$ cat src/rtl/uart_tx_seq.sv
// uart_tx_seq: UART transmitter with a transmit FIFO and frame sequencer.
//
// Bytes written through wr_en_i/wr_data_i are queued in a FIFO. While
// send_i is high, queued bytes are sent as frames:
//   start bit (0), DATA_W data bits LSB-first, optional parity, 1 or 2 stop bits.
// Frames run back-to-back with no idle bit. When the last frame ends and
// the FIFO is empty, done_o and we_reg_control_o pulse together, so the
// control register can clear its send bit.
//
// Ports
//   clk_i            : clock; all state changes on the rising edge
//   rst_i            : asynchronous active-high reset
//   baud_tick_i      : one-cycle pulse per bit period
//   wr_en_i          : FIFO write request
//   wr_data_i        : byte to enqueue
//   send_i           : level enable for launching frames
//   parity_mode_i    : 00 none, 01 even, 10 odd, 11 none
//   stop2_i          : 0 one stop bit, 1 two stop bits
//   tx_o             : registered serial line, idles high
//   busy_o           : high whenever the sequencer is not IDLE
//   full_o, empty_o  : FIFO status
//   count_o          : FIFO occupancy
//   wr_ovf_o         : one-cycle pulse after a rejected write
//   we_reg_control_o : one-cycle pulse requesting the send bit be cleared
//   done_o           : one-cycle pulse, same cycle as we_reg_control_o
module uart_tx_seq #(
    parameter int DATA_W     = 8,
    parameter int FIFO_DEPTH = 8
) (
    input  logic                            clk_i,
    input  logic                            rst_i,
    input  logic                            baud_tick_i,
    input  logic                            wr_en_i,
    input  logic [DATA_W-1:0]               wr_data_i,
    input  logic                            send_i,
    input  logic [1:0]                      parity_mode_i,
    input  logic                            stop2_i,
    output logic                            tx_o,
    output logic                            busy_o,
    output logic                            full_o,
    output logic                            empty_o,
    output logic [$clog2(FIFO_DEPTH+1)-1:0] count_o,
    output logic                            wr_ovf_o,
    output logic                            we_reg_control_o,
    output logic                            done_o
);

    localparam int AW  = $clog2(FIFO_DEPTH);
    localparam int CW  = $clog2(FIFO_DEPTH + 1);
    localparam int BCW = $clog2(DATA_W);
    localparam logic [BCW-1:0] LAST_BIT = BCW'(DATA_W - 1);
    localparam logic [CW-1:0]  DEPTH_C  = CW'(FIFO_DEPTH);

    typedef enum logic [2:0] {
        IDLE,
        START,
        DATA,
        PARITY,
        STOP
    } state_t;

    // Even parity is the XOR of the data bits; odd parity is its inverse.
    function automatic logic parity_bit(input logic [DATA_W-1:0] d, input logic odd);
        return (^d) ^ odd;
    endfunction

    // ------------------------------------------------------------------
    // Transmit FIFO
    // ------------------------------------------------------------------
    logic [DATA_W-1:0] mem [FIFO_DEPTH];
    logic [AW-1:0]     wr_ptr_q;
    logic [AW-1:0]     rd_ptr_q;
    logic [CW-1:0]     count_q;
    logic              wr_ovf_q;
    logic              push;
    logic              pop;
    logic [DATA_W-1:0] head;

    assign full_o  = (count_q == DEPTH_C);
    assign empty_o = (count_q == '0);
    // Acceptance looks at occupancy before any pop in the same cycle.
    assign push    = wr_en_i && !full_o;
    assign head    = mem[rd_ptr_q];

    // Storage is data only and carries no reset.
    always_ff @(posedge clk_i) begin
        if (push) begin
            mem[wr_ptr_q] <= wr_data_i;
        end
    end

    // Pointers wrap naturally because FIFO_DEPTH is a power of two.
    always_ff @(posedge clk_i or posedge rst_i) begin
        if (rst_i) begin
            wr_ptr_q <= '0;
            rd_ptr_q <= '0;
            count_q  <= '0;
            wr_ovf_q <= 1'b0;
        end else begin
            if (push) begin
                wr_ptr_q <= wr_ptr_q + AW'(1);
            end
            if (pop) begin
                rd_ptr_q <= rd_ptr_q + AW'(1);
            end
            if (push && !pop) begin
                count_q <= count_q + CW'(1);
            end else if (pop && !push) begin
                count_q <= count_q - CW'(1);
            end
            wr_ovf_q <= wr_en_i && full_o;
        end
    end

    // ------------------------------------------------------------------
    // Frame sequencer
    // ------------------------------------------------------------------
    state_t            state_q;
    state_t            state_d;
    logic              tx_q;
    logic              tx_d;
    logic [DATA_W-1:0] shift_q;
    logic [BCW-1:0]    bit_cnt_q;
    logic [BCW-1:0]    bit_cnt_d;
    logic              stop_cnt_q;
    logic              stop_cnt_d;
    logic              par_en_q;
    logic              par_q;
    logic              stop2_q;
    logic              done_q;
    logic              done_d;
    logic              launch;
    logic              shift_adv;
    logic              can_launch;

    assign pop        = launch;
    assign can_launch = send_i && !empty_o;

    always_comb begin
        state_d    = state_q;
        tx_d       = tx_q;
        bit_cnt_d  = bit_cnt_q;
        stop_cnt_d = stop_cnt_q;
        done_d     = 1'b0;
        launch     = 1'b0;
        shift_adv  = 1'b0;

        if (baud_tick_i) begin
            case (state_q)
                IDLE: begin
                    if (can_launch) begin
                        launch  = 1'b1;
                        tx_d    = 1'b0;
                        state_d = START;
                    end
                end
                START: begin
                    tx_d      = shift_q[0];
                    shift_adv = 1'b1;
                    bit_cnt_d = '0;
                    state_d   = DATA;
                end
                DATA: begin
                    // bit_cnt_q is the index of the bit currently on the line.
                    if (bit_cnt_q == LAST_BIT) begin
                        if (par_en_q) begin
                            tx_d    = par_q;
                            state_d = PARITY;
                        end else begin
                            tx_d       = 1'b1;
                            stop_cnt_d = 1'b0;
                            state_d    = STOP;
                        end
                    end else begin
                        tx_d      = shift_q[0];
                        shift_adv = 1'b1;
                        bit_cnt_d = bit_cnt_q + BCW'(1);
                    end
                end
                PARITY: begin
                    tx_d       = 1'b1;
                    stop_cnt_d = 1'b0;
                    state_d    = STOP;
                end
                STOP: begin
                    if (stop2_q && !stop_cnt_q) begin
                        stop_cnt_d = 1'b1;
                    end else begin
                        // Final stop tick: chain straight into the next start bit.
                        if (can_launch) begin
                            launch  = 1'b1;
                            tx_d    = 1'b0;
                            state_d = START;
                        end else begin
                            state_d = IDLE;
                        end
                        done_d = empty_o;
                    end
                end
                default: begin
                    state_d = IDLE;
                end
            endcase
        end
    end

    always_ff @(posedge clk_i or posedge rst_i) begin
        if (rst_i) begin
            state_q    <= IDLE;
            tx_q       <= 1'b1;
            bit_cnt_q  <= '0;
            stop_cnt_q <= 1'b0;
            par_en_q   <= 1'b0;
            par_q      <= 1'b0;
            stop2_q    <= 1'b0;
            done_q     <= 1'b0;
        end else begin
            state_q    <= state_d;
            tx_q       <= tx_d;
            bit_cnt_q  <= bit_cnt_d;
            stop_cnt_q <= stop_cnt_d;
            done_q     <= done_d;
            // Frame options are frozen at launch so later input changes
            // cannot disturb the frame in flight.
            if (launch) begin
                par_en_q <= (parity_mode_i == 2'b01) || (parity_mode_i == 2'b10);
                par_q    <= parity_bit(head, parity_mode_i == 2'b10);
                stop2_q  <= stop2_i;
            end
        end
    end

    // Shift register is data only and carries no reset.
    always_ff @(posedge clk_i) begin
        if (launch) begin
            shift_q <= head;
        end else if (shift_adv) begin
            shift_q <= shift_q >> 1;
        end
    end

    assign tx_o             = tx_q;
    assign busy_o           = (state_q != IDLE);
    assign count_o          = count_q;
    assign wr_ovf_o         = wr_ovf_q;
    assign we_reg_control_o = done_q;
    assign done_o           = done_q;

endmodule

$ cat config.mk
export PLATFORM = asap7
export DESIGN_NAME = uart_tx_seq
export DESIGN_NICKNAME = d
export VERILOG_FILES = /design/src/rtl/uart_tx_seq.sv
export SDC_FILE = /design/constraint.sdc
export NUM_CORES = 1
export LEC_CHECK = 0
export BUFFER_PORTS_ARGS = -buffer_cell BUFx2_ASAP7_75t_R
export CORE_MARGIN = 0.5
export CORE_UTILIZATION = 60
export CORNER = BC
export DETAILED_ROUTE_END_ITERATION = 16
export GPL_TIMING_DRIVEN = 0
export HOLD_SLACK_MARGIN = 2.0
export PLACE_DENSITY = 0.88
export SLEW_MARGIN = 20
export SYNTH_ARGS = -nofsm -noshare
export SYNTH_HDL_FRONTEND = slang
export SYNTH_SLANG_ARGS = --single-unit
$ cat constraint.sdc
# times in ps, capacitances in fF
create_clock -name clk_i -period 420 [get_ports clk_i]
set_input_delay 21 -clock clk_i [delete_from_list [all_inputs] [get_ports clk_i]]
set_output_delay 21 -clock clk_i [all_outputs]
set_load 1 [all_outputs]
Word-level counts from Yosys, hierarchy flattened
Memories as Yosys holds them, arrays and structs flattened.
Cells that the tools add are included.
Storage, ports and cells
  memories: 1
  bits of input ports: 16
  output and inout port bits: 11
  bits in registers: 31
  bits in writable memories: 64
  logic and storage cells: 92
Operators by class
  reduce and logical (&&, ||, !) cells: 25
  bitwise gates (word level): 1
  add/sub/neg operators: 5
  eq/ne operators: 14
  mux-type cells: 33
Memories
  mem: depth 8, bits a word 8, rd ports 1, clocked after Yosys merged registers in 0, wr ports 1, line 70  | logic [DATA_W-1:0] mem [FIFO_DEPTH];
Operators by type and width (number)
  2-to-1 mux 1 bit: 18
  2-to-1 mux 8 bit: 2
  2-to-1 mux 3 bit: 5
  case mux 3 bit (5 select lines): 1
  inequality test 2 bit, second input constant: 6
  adder 3 x 1 -> 3 bit, second input constant: 3
  2-to-1 mux 4 bit: 2
  parity 8 bit: 1
  == test 3 x 2 -> 1 bit, second input constant: 2
  == test 3 bit, second input constant: 2
  logical AND 1 bit: 6
  case mux 3 bit (2 select lines): 1
  AND reduction 3 bit: 2
  nonzero test 2 bit: 3
  nonzero test 3 bit: 2
  zero test 1 bit: 5
  case mux 1 bit (5 select lines): 1
  AND reduction 5 bit: 1
  nonzero test 5 bit: 1
  adder 4 x 1 -> 4 bit, second input constant: 1
  == test 4 bit, second input constant: 1
  zero test 4 bit: 1
  case mux 1 bit (2 select lines): 2
  AND reduction 4 bit: 1
  8 further kinds: 8

Logic depth before layout (Yosys ltp)
Gate-level depths: netlist of the first run.
  depth in word-level cells: 10
  mapped depth: 10
  gate-level depth less buffers: 9

Worst setup path after synthesis of the first run
No wires, ideal clock.
  kind: reg-to-reg
  start: register count_q[0] (netlist: count_o[0])
  end: register count_q[2] (netlist: count_o[2])
  period minus slack after synthesis: 284.3 ps
  cell stages (with the launch flop): 11
  library setup time: 14.7 ps
  slack: 135.7 ps
  arrival time: 269.6 ps
  path through: DFFASRHQNx1 -> AND3x1 -> AND2x2 -> NOR2x1 -> NAND2x1 -> BUFx2 -> AND2x2 -> FAx1 -> AND3x1 -> AO21x1 -> XNOR2x2
On the way
  longest elaborated chain between the ends: 10
  elaborated cells between the ends (all ways): 19
  classes of those cells: 2 x add/sub; 1 x eq/ne; 6 x mux; 10 x reduce/logical
Ends and longest elaborated chain
  start: declaration: line 73  | logic [CW-1:0] count_q;
  start signal: assignment: line 107  | count_q <= count_q + CW'(1);
  start signal: assignment: line 109  | count_q <= count_q - CW'(1);
  zero test 4 bit (*): line 80  | assign empty_o = (count_q == '0);
  net empty_o: line 41  | output logic empty_o,
  zero test 1 bit (*): line 137  | assign can_launch = send_i && !empty_o;
  logical AND 1 bit (*): line 137
  2-to-1 mux 1 bit (*): line 151, 190
  2-to-1 mux 1 bit: line 186  | if (stop2_q && !stop_cnt_q) begin
  case mux 1 bit (2 select lines) (*): line 149  | case (state_q)
  2-to-1 mux 1 bit (*): line 148  | if (baud_tick_i) begin
  zero test 1 bit: line 106  | if (push && !pop) begin
  logical AND 1 bit: line 106
  2-to-1 mux 4 bit / nonzero test 2 bit (equally long branches)
The timed path passes the listed nets; every way through them passes the cells marked *. The select of a mux whose other input is x is not followed.
A chain may end at the register's enable or synchronous reset.

Final worst setup path of the first run
  start: register count_q[1] (netlist: count_o[1])
  end: register count_q[2] (netlist: count_o[2])
On the way
  longest elaborated chain between the ends: 10
  elaborated cells between the ends (all ways): 19
  classes of those cells: 2 x add/sub; 1 x eq/ne; 6 x mux; 10 x reduce/logical
Ends and longest elaborated chain (line)
  zero test 4 bit: 80
  zero test 1 bit: 137
  logical AND 1 bit: 137
  2-to-1 mux 1 bit: 151, 190
  2-to-1 mux 1 bit: 186
  case mux 1 bit (2 select lines): 149
  2-to-1 mux 1 bit: 148
  zero test 1 bit: 106
  logical AND 1 bit: 106
  2-to-1 mux 4 bit / nonzero test 2 bit (equally long branches)
Parallel ways exist; a longest one is shown, timed or not. The select of a mux whose other input is x is not followed.

==> impl_metrics.yaml, run 1 <==
grt:
  grt_max_degree: 24
  overflow: 0
  grt_pass1_wl_mm: 2.07
  grt_use_total_pct: 11.8
  grt_pass1_vias: 4480
place:
  dpl.cell_count: 668
  post-dp-hpwl_um: 940
  io_buffers: 25
  gp_congestion: 0.621
  pre_cts_slack_ps: 113
sta:
  finalWorstSetupSlack_ps: 108
  hold_viol: 0
  post-route-period-util_pct: 74.2
  relSlewSlack_pct: 53.2
  fmax_mhz: 3210
  drv_slew: 0
  rsz0062_at_grt: "false"
  fin_tns_setup_ps: 0
  finalCriticalPeriod_ps: 312
  worst_pin_slew_ps: 150
  holdWs_ps: 4.01
  finalSetupViolations: 0
  skew_ps: 4.61
worst_setup_path:
  cpPeakStageDelay_ps: 60
  critPathRequiredTime_ps: 458
  critPathCaptureType: "register"
  r2r_start: "count_o[1]"
  cp-start-kind: "register"
  cp_cell_sequence: "AND3x1 -> AND2x2 -> NOR2x1 -> NAND2x1 -> BUFx2 -> AND2x2 -> FAx1 -> AND3x1 -> AO21x1 -> XNOR2x2"
  startpoint: "count_o[1]"
  critPathTopFamily: "simple AND/OR/NAND/NOR gates"
  cp_slowest_cell: "DFFASRHQNx1"
  crit_fanout: 10
  cp.arrival_ps: 350
  cp_num_buf_inv: 1
  path_class: "register to register"
detailed_routing:
  dr.pass1.iters: 4
  drtIter0Drc: 102
  drt_wl_total_mm: 1.27
  routed-via-count: 4975
  avgViaCountPerCell: 7.12
  drc: 0
  ant_nets: 0
  wl_per_cell_um: 1.82
logic_synthesis:
  synth_common_cells: "AO21x1, DFFHQNx1, NOR2x1, INVx1, NAND2x1"
  yosys.cell_types.count: 34
  ys_ff_latch: 95
  syn-cell-area_um2: 71.2
  avgSynthCellArea_um2: 0.132
  synthArstFlopShare_pct: 24.2
  synth_most_common_cell: "AO21x1"
  yosysTopAreaCellShare_pct: 29.5
  seq_area_frac_synth_pct: 41.7
  yosysWarnings: 1
  syn_inst: 541
  ys.flop_type: "DFFHQNx1"
  yosys.area.top_type: "DFFHQNx1"
  synth_area_leaders: "DFFHQNx1, DFFASRHQNx1, AO21x1"
clock_network:
  clk_latency_ps: 50
  cts_tree: "done"
  numCtsBuffers: 9
  cts-resized-gates: 0
  clk_pin_slew_ps: 21
  clock_sinks: 95
  root_buffer: "BUFx4"
  cts_buffer_depth: 2
  h-tree-depth: 3
cells_and_area:
  drive_above_1_share_pct: 27.1
  diodes: 0
  final_nets: 631
  finish.utilization_pct: 67.6
  fill_cells: 566
  synthToLayoutAreaGrowth_pct: 11.4
  fin_cells: 699
floorplanning:
  core_area_um2: 117
  start_util_pct: 60.7
  die_h_um: 11.9
  io_pins: 27
  die_x_um: 11.9
  die-area_um2: 141
  std_cell_rows: 40
min_path:
  hp-start: "wr_data_i[4]"
  min_path_type: "primary input to register"
pwr:
  peakVddDrop_mv: 10.2
  p_leak_nw: 43.7
  cellPowerDensity_nw_per_um2: 27100
flow_run:
  drv_cap: 0
status:
  outcome: "completed"
-- through the flow --
step                      power (mW)  cell area, um2
after detailed placement        1.93            76.3
after global placement          1.91            76.3
after CTS                       2.14            79.2
after global routing            2.22            79.3
final                           2.15            79.3
after floorplan                 1.81            72.2
-- kinds of logic (layout without fill, tap and decap cells) --
| logic type | Yosys count | in the layout | synth area share, % |
|---|---|---|---|
| and+or+nand+nor | 181 | 181 | 23.4 |
| AOI/OAI and AO/OA | 165 | 165 | 24.7 |
| DFF | 95 | 95 | 41.7 |
| buffers and inverters | 87 | 143 | 7.31 |
| xor gates and xnor gates | 11 | 11 | 2.48 |
| adders and majority gates | 1 | 1 | 0.287 |
| other | 1 | 23 | 0.0614 |
-- layout make-up --
type	count	area, um2	share of cell area [%]
Sequential cell	95	29.7	37.5
Buffer	35	2.92	3.68
Clock buffer	14	1.74	2.19
Multi-Input combinational cell	358	36.2	45.7
Inverter	52	2.29	2.89
Tie cell	23	1.01	1.27
Clock inverter	2	0.146	0.184
Timing Repair Buffer	40	2.92	3.68
Tap cell	80	2.33	2.94
-- sequential cells by signal (all words and copies together), names as in the netlist --
name        count
done_o          1
stop2_q         1
bit_cnt_q       3
par_en_q        1
stop_cnt_q      1
tx_o            1
count_o         4
par_q           1
mem            64
wr_ptr_q        3
state_q         3
rd_ptr_q        3
wr_ovf_o        1
shift_q         8
-- tightest hold or removal path, delay by kind of cell --
kind            cells  cell delay, ps
buf+inv             2              28
compound gates      1              17
-- final timing paths --
check,end,slack (ps),depth (start not counted)
setup reg to reg,count_o[2],108,10
hold / removal,mem[1][4],4,3
min in group asynchronous,wr_ovf_o,5,2
hold reg to reg,shift_q[7],38,1
max in group asynchronous,tx_o,363,2
setup / recovery,count_o[2],108,10
-- power breakdown --
group | leakage [nW] | switching [mW] | internal (mW) | total [mW]
sequential | 13.8 | 0.144 | 0.646 | 0.790
combinational | 28.4 | 0.554 | 0.585 | 1.14
clock | 1.51 | 0.114 | 0.104 | 0.218
-- per-layer routing --
layer	vias to the layer above	part of all wire [%]	wire, um	GRT usage, %
M1	1940	-	-	-
M2	2679	36	460	27.2
M3	311	52	655	24.5
M4	45	9.7	123	2.58
M5	0	2.3	29	3.23
M6	0	0	0	0
M7	-	0	0	0
-- cell usage in the layout, fill, tap and decap left out, types with 2 or more instances in the layout --
cell type | synthesis | layout
BUFx6f | 2 | 2
AOI211x1 | 4 | 4
AO21x1 | 88 | 88
NOR3x1 | 10 | 10
OAI21x1 | 11 | 11
XNOR2x2 | 9 | 9
OR2x2 | 4 | 4
OAI22x1 | 3 | 3
DFFHQNx1 | 72 | 72
OR3x1 | 21 | 21
AND2x2 | 7 | 7
BUFx3 | 2 | 2
XOR2x2 | 2 | 2
NOR2x1 | 72 | 72
DFFASRHQNx1 | 23 | 23
OA21x2 | 9 | 9
INVx3 | 0 | 2
AND3x1 | 18 | 18
OA211x2 | 38 | 38
TIEHIx1 | 1 | 23
BUFx4 | 0 | 9
AND4x1 | 2 | 2
AOI21x1 | 4 | 4
INVx1 | 51 | 51
BUFx2 | 30 | 72
NAND2x1 | 43 | 43
AO211x2 | 6 | 6
-- repair_timing --
item | CTS | global route
hold buffers | 13 | 2
setup buffers | 0 | 0
hold endpoints to repair | 67 | 1
Power figures use the tool's default switching activity.
==> run 2: changes to the inputs <==
CORE_UTILIZATION = 55   (was 60)
PLACE_DENSITY = 0.86   (was 0.88)
clock period = 276 ps   (was 420 ps; I/O delays follow)
==> impl_metrics.yaml, run 2 (synthesis results as in run 1) <==
place:
  io_buffers: 25
  post-dp-hpwl_um: 994
  pre_cts_slack_ps: -20.4
  dpl.cell_count: 670
  gp_congestion: 0.571
sta:
  hold_viol: 0
  fin_tns_setup_ps: 0
  worst_pin_slew_ps: 148
  finalCriticalPeriod_ps: 257
  fmax_mhz: 3880
  skew_ps: 3.21
  post-route-period-util_pct: 93.3
  rsz0062_at_grt: "false"
  finalSetupViolations: 0
  drv_slew: 0
  relSlewSlack_pct: 53.7
  finalWorstSetupSlack_ps: 18.6
worst_setup_path:
  critPathCaptureType: "register"
  crit_fanout: 10
  cp.arrival_ps: 293
  crit_top_cell: "AND2x2"
  path_class: "register to register"
  cpPeakStageDelay_ps: 41
  cp-start-kind: "register"
  critPathRequiredTime_ps: 312
  cp_cell_sequence: "BUFx2 -> AND2x2 -> OA211x2 -> NAND2x2 -> BUFx4f -> AND2x2 -> FAx1 -> AND3x1 -> AO21x1 -> XNOR2x2"
  cp_slowest_cell: "DFFASRHQNx1"
detailed_routing:
  routed-via-count: 5070
  wl_per_cell_um: 1.85
  dr.pass1.iters: 4
  drc: 0
  ant_nets: 0
  drt_wl_total_mm: 1.33
  drtIter0Drc: 97
  avgViaCountPerCell: 7.05
grt:
  grt_pass1_vias: 4642
  use_m4_pct: 2.32
  grt_pass1_wl_mm: 2.16
  use_m3_pct: 24.3
  grt_use_total_pct: 11.2
  grt_max_degree: 24
  grt.busiest_layer: "M2"
  grtUsagem2_pct: 24.5
  overflow: 0
pwr:
  peakVddDrop_mv: 18.1
  cellPowerDensity_nw_per_um2: 40500
  p_leak_nw: 44.6
  power_mw: 3.26
clock_network:
  clock_sinks: 95
  root_buffer: "BUFx4"
  h-tree-depth: 3
  clk_pin_slew_ps: 21
  clk_latency_ps: 49
  numCtsBuffers: 9
  cts_buffer_depth: 2
  cts_tree: "done"
cells_and_area:
  final_cell_mix: "AO21x1, BUFx2, NOR2x1, DFFHQNx1, INVx1"
  synthToLayoutAreaGrowth_pct: 13.0
  largest_reg_flops: 64
  final_nets: 649
  diodes: 0
  largest-register: "mem"
  mostFrequentLayoutCell: "AO21x1"
  drive_above_1_share_pct: 29.5
  fin_cells: 719
floorplanning:
  die_x_um: 12.4
  start_util_pct: 57.0
  die_h_um: 12.4
  std_cell_rows: 41
  die-area_um2: 153
  core_area_um2: 125
  io_pins: 27
flow_run:
  drv_cap: 0
status:
  outcome: "completed"
min_path:
  min_path_type: "primary input to register"
[run 2: final timing paths]
check	start	cells after the start	slack, ps	endpoint
setup reg to reg	state_q[0]	10	19	count_o[2]
setup / recovery	state_q[0]	10	19	count_o[2]
hold reg to reg	shift_q[7]	1	38	shift_q[7]
min in group asynchronous	rst_i	3	11	count_o[3]
max in group asynchronous	rst_i	3	210	tx_o
hold / removal	wr_data_i[6]	4	9	mem[1][6]
[run 2: worst max-delay path: cells and delay by family, from the launching register on]
kind	cells	cell delay, ps
adders and majority gates	1	18
buffers and inverters	2	44
and+or+nand+nor	4	69
xor gates and xnor gates	1	21
AOI/OAI and AO/OA	2	50
DFF	1	41
[run 2: area by class of cell]
cell class	instances	area, um2
fillers	624	44.5
well taps	82	2.39
multi-input cells	358	36.3
clock buffers	11	1.06
repair buffers	58	4.32
inverters	52	2.29
clock inverters	5	0.423
tie cells	23	1.01
plain buffers	35	2.96
flip-flops and latches	95	29.7
[run 2: routing by layer]
metal / routed length (um) / vias up / share of wire, %
M7: 0 / - / 0
M6: 0 / 0 / 0
M5: 33 / 0 / 2.5
M4: 118 / 37 / 8.9
M3: 709 / 284 / 53
M2: 471 / 2773 / 35
M1: - / 1976 / -
[run 2: through the flow]
| step | instance area, um2 | hold slack [ps] | util (%) |
|---|---|---|---|
| 3_3_place_gp | 76.5 | 30.3 | 61.2 |
| 3_5_place_dp | 76.5 | 30.6 | 61.2 |
| 6_report | 80.5 | 8.80 | 64.4 |
| 4_1_cts | 80.3 | 7.29 | 64.3 |
| 5_1_grt | 80.5 | 6.35 | 64.4 |
| 2_1_floorplan | 72.2 | 13.1 | - |
[run 2: where the power goes]
part / switching, mW / internal [mW]
Clock: 0.181 / 0.0990
Combinational: 0.872 / 0.914
Sequential: 0.208 / 0.983
[run 2: repair_timing]
item | in CTS | in global routing
gates resized for setup | 1 | 1
setup buffers | 4 | 2
hold buffers | 27 | 0
pin swaps | 1 | 1
hold endpoints to repair | 91 | 0
setup endpoints to repair | 2 | 1
==> run 3: changes to the inputs <==
--- a/constraint.sdc
+++ b/constraint.sdc
@@ -3,3 +3,3 @@
 set_input_delay 13.8 -clock clk_i [delete_from_list [all_inputs] [get_ports clk_i]]
 set_output_delay 13.8 -clock clk_i [all_outputs]
-set_load 1 [all_outputs]
+set_load 2 [all_outputs]
==> impl_metrics.yaml, run 3 (synthesis results as in run 1) <==
worst_setup_path:
  cp-start-kind: "register"
  path_class: "register to register"
  r2r_slack_ps: 10
  rr_worst_depth: 10
  cp.arrival_ps: 304
  critPathRequiredTime_ps: 314
  critPathCaptureType: "register"
  crit_fanout: 10
sta:
  worst_pin_slew_ps: 148
  fmax_mhz: 3760
  hold_viol: 0
  post-route-period-util_pct: 96.4
  relSlewSlack_pct: 53.9
  rsz0062_at_grt: "false"
  skew_ps: 3.47
  finalWorstSetupSlack_ps: 9.87
  finalSetupViolations: 0
  finalCriticalPeriod_ps: 266
  drv_slew: 0
cells_and_area:
  synthToLayoutAreaGrowth_pct: 13.3
  mostFrequentLayoutCell: "AO21x1"
  largest_reg_flops: 64
  final_nets: 647
  drive_above_1_share_pct: 29.3
  fill_cells: 615
  largest-register: "mem"
  final_cell_mix: "AO21x1, BUFx2, NOR2x1, DFFHQNx1, INVx1"
  diodes: 0
detailed_routing:
  m2_length_um: 461
  m4WireLength_um: 123
  drtIter0Drc: 98
  wl_per_cell_um: 1.86
  dr.pass1.iters: 4
  routed-via-count: 5043
  avgViaCountPerCell: 7.03
  wl_m3_um: 720
  drt_wl_total_mm: 1.34
  drc: 0
  ant_nets: 0
clock_network:
  cts-resized-gates: 0
  h-tree-depth: 3
  clk_latency_ps: 50
  clock_sinks: 95
  clk_pin_slew_ps: 21
  cts_buffer_depth: 2
  cts_tree: "done"
  numCtsBuffers: 9
  root_buffer: "BUFx4"
min_path:
  min_path_type: "primary input to register"
  min_delay_path_depth: 4
grt:
  grtUsagem2_pct: 24.5
  grt_pass1_vias: 4639
  grt_max_degree: 24
  use_m4_pct: 2.16
  grt_use_total_pct: 11.1
  grt_pass1_wl_mm: 2.15
  grt.busiest_layer: "M2"
  overflow: 0
  use_m3_pct: 24.1
place:
  gp_congestion: 0.592
  post-dp-hpwl_um: 977
  io_buffers: 25
  pre_cts_slack_ps: -13.4
pwr:
  peakVddDrop_mv: 14.0
  p_leak_nw: 44.8
  cellPowerDensity_nw_per_um2: 41000
  power_mw: 3.30
status:
  outcome: "completed"
floorplanning:
  die_h_um: 12.4
  core_area_um2: 125
  die-area_um2: 153
  start_util_pct: 57.0
  std_cell_rows: 41
  die_x_um: 12.4
  io_pins: 27
flow_run:
  drv_cap: 0
run 3: changes by cell type in the layout (fill, tap and decap cells not counted), sizes merged:
| cell | before | now |
|---|---|---|
| INV | 57 | 54 |
| BUF | 104 | 105 |
run 3: cell type report:
cell class | instances | area (um2) | area share [%]
Sequential cell | 95 | 29.7 | 36.8
Clock buffer | 14 | 1.74 | 2.15
Clock inverter | 2 | 0.131 | 0.163
Multi-Input combinational cell | 358 | 36.3 | 45.0
Tap cell | 82 | 2.39 | 2.96
Timing Repair Buffer | 56 | 4.14 | 5.13
Buffer | 35 | 2.93 | 3.63
Tie cell | 23 | 1.01 | 1.25
Inverter | 52 | 2.29 | 2.84
run 3: per-stage QoR:
step | TNS [ps] | instance area [um2] | utilization, % | cells | hold WS (ps)
finish | 0 | 80.7 | 64.6 | 717 | 7.04
global route | 0 | 80.7 | 64.6 | 717 | 5.21
CTS | 0 | 80.5 | 64.4 | 715 | 6.27
detailed placement | -13.4 | 76.5 | 61.2 | 670 | 30.5
global placement | -9.94 | 76.5 | 61.2 | 670 | 30.3
floorplan | 0 | 72.3 | - | 563 | 13.1
run 3: what timing repair did:
item | CTS | global route
pin swaps | 1 | 1
endpoints found under the hold margin | 90 | 0
setup buffers | 2 | 2
hold buffers | 27 | 0
endpoints found under the setup margin | 1 | 1
run 3: report_power, final:
group | internal, mW | leakage (nW) | total (mW) | switching [mW]
clock | 0.156 | 1.48 | 0.329 | 0.173
sequential | 0.984 | 13.8 | 1.20 | 0.213
combinational | 0.908 | 29.5 | 1.78 | 0.870
run 3: critical path: stages, from the launching register on:
cell         delay [ps]
DFFASRHQNx1          52
AND3x2               28
AND2x2               20
NOR2x1               22
NAND2x2              19
BUFx3                24
AND2x2               19
FAx1                 17
AND3x1               16
AO21x1               16
XNOR2x2              20
run 3: layer usage:
| layer | part of all wire [%] | up-vias |
|---|---|---|
| M7 | 0 | - |
| M6 | 0 | 0 |
| M5 | 2.3 | 0 |
| M4 | 9.2 | 34 |
| M3 | 54 | 283 |
| M2 | 35 | 2754 |
| M1 | - | 1972 |
run 3: worst paths after layout:
path                             startpoint    endpoint
max                              count_o[2]  count_o[2]
min                        parity_mode_i[1]    par_en_q
max reg2reg                      count_o[2]  count_o[2]
min reg2reg                      shift_q[7]  shift_q[7]
max in group asynchronous             rst_i        tx_o
min in group asynchronous             rst_i    wr_ovf_o
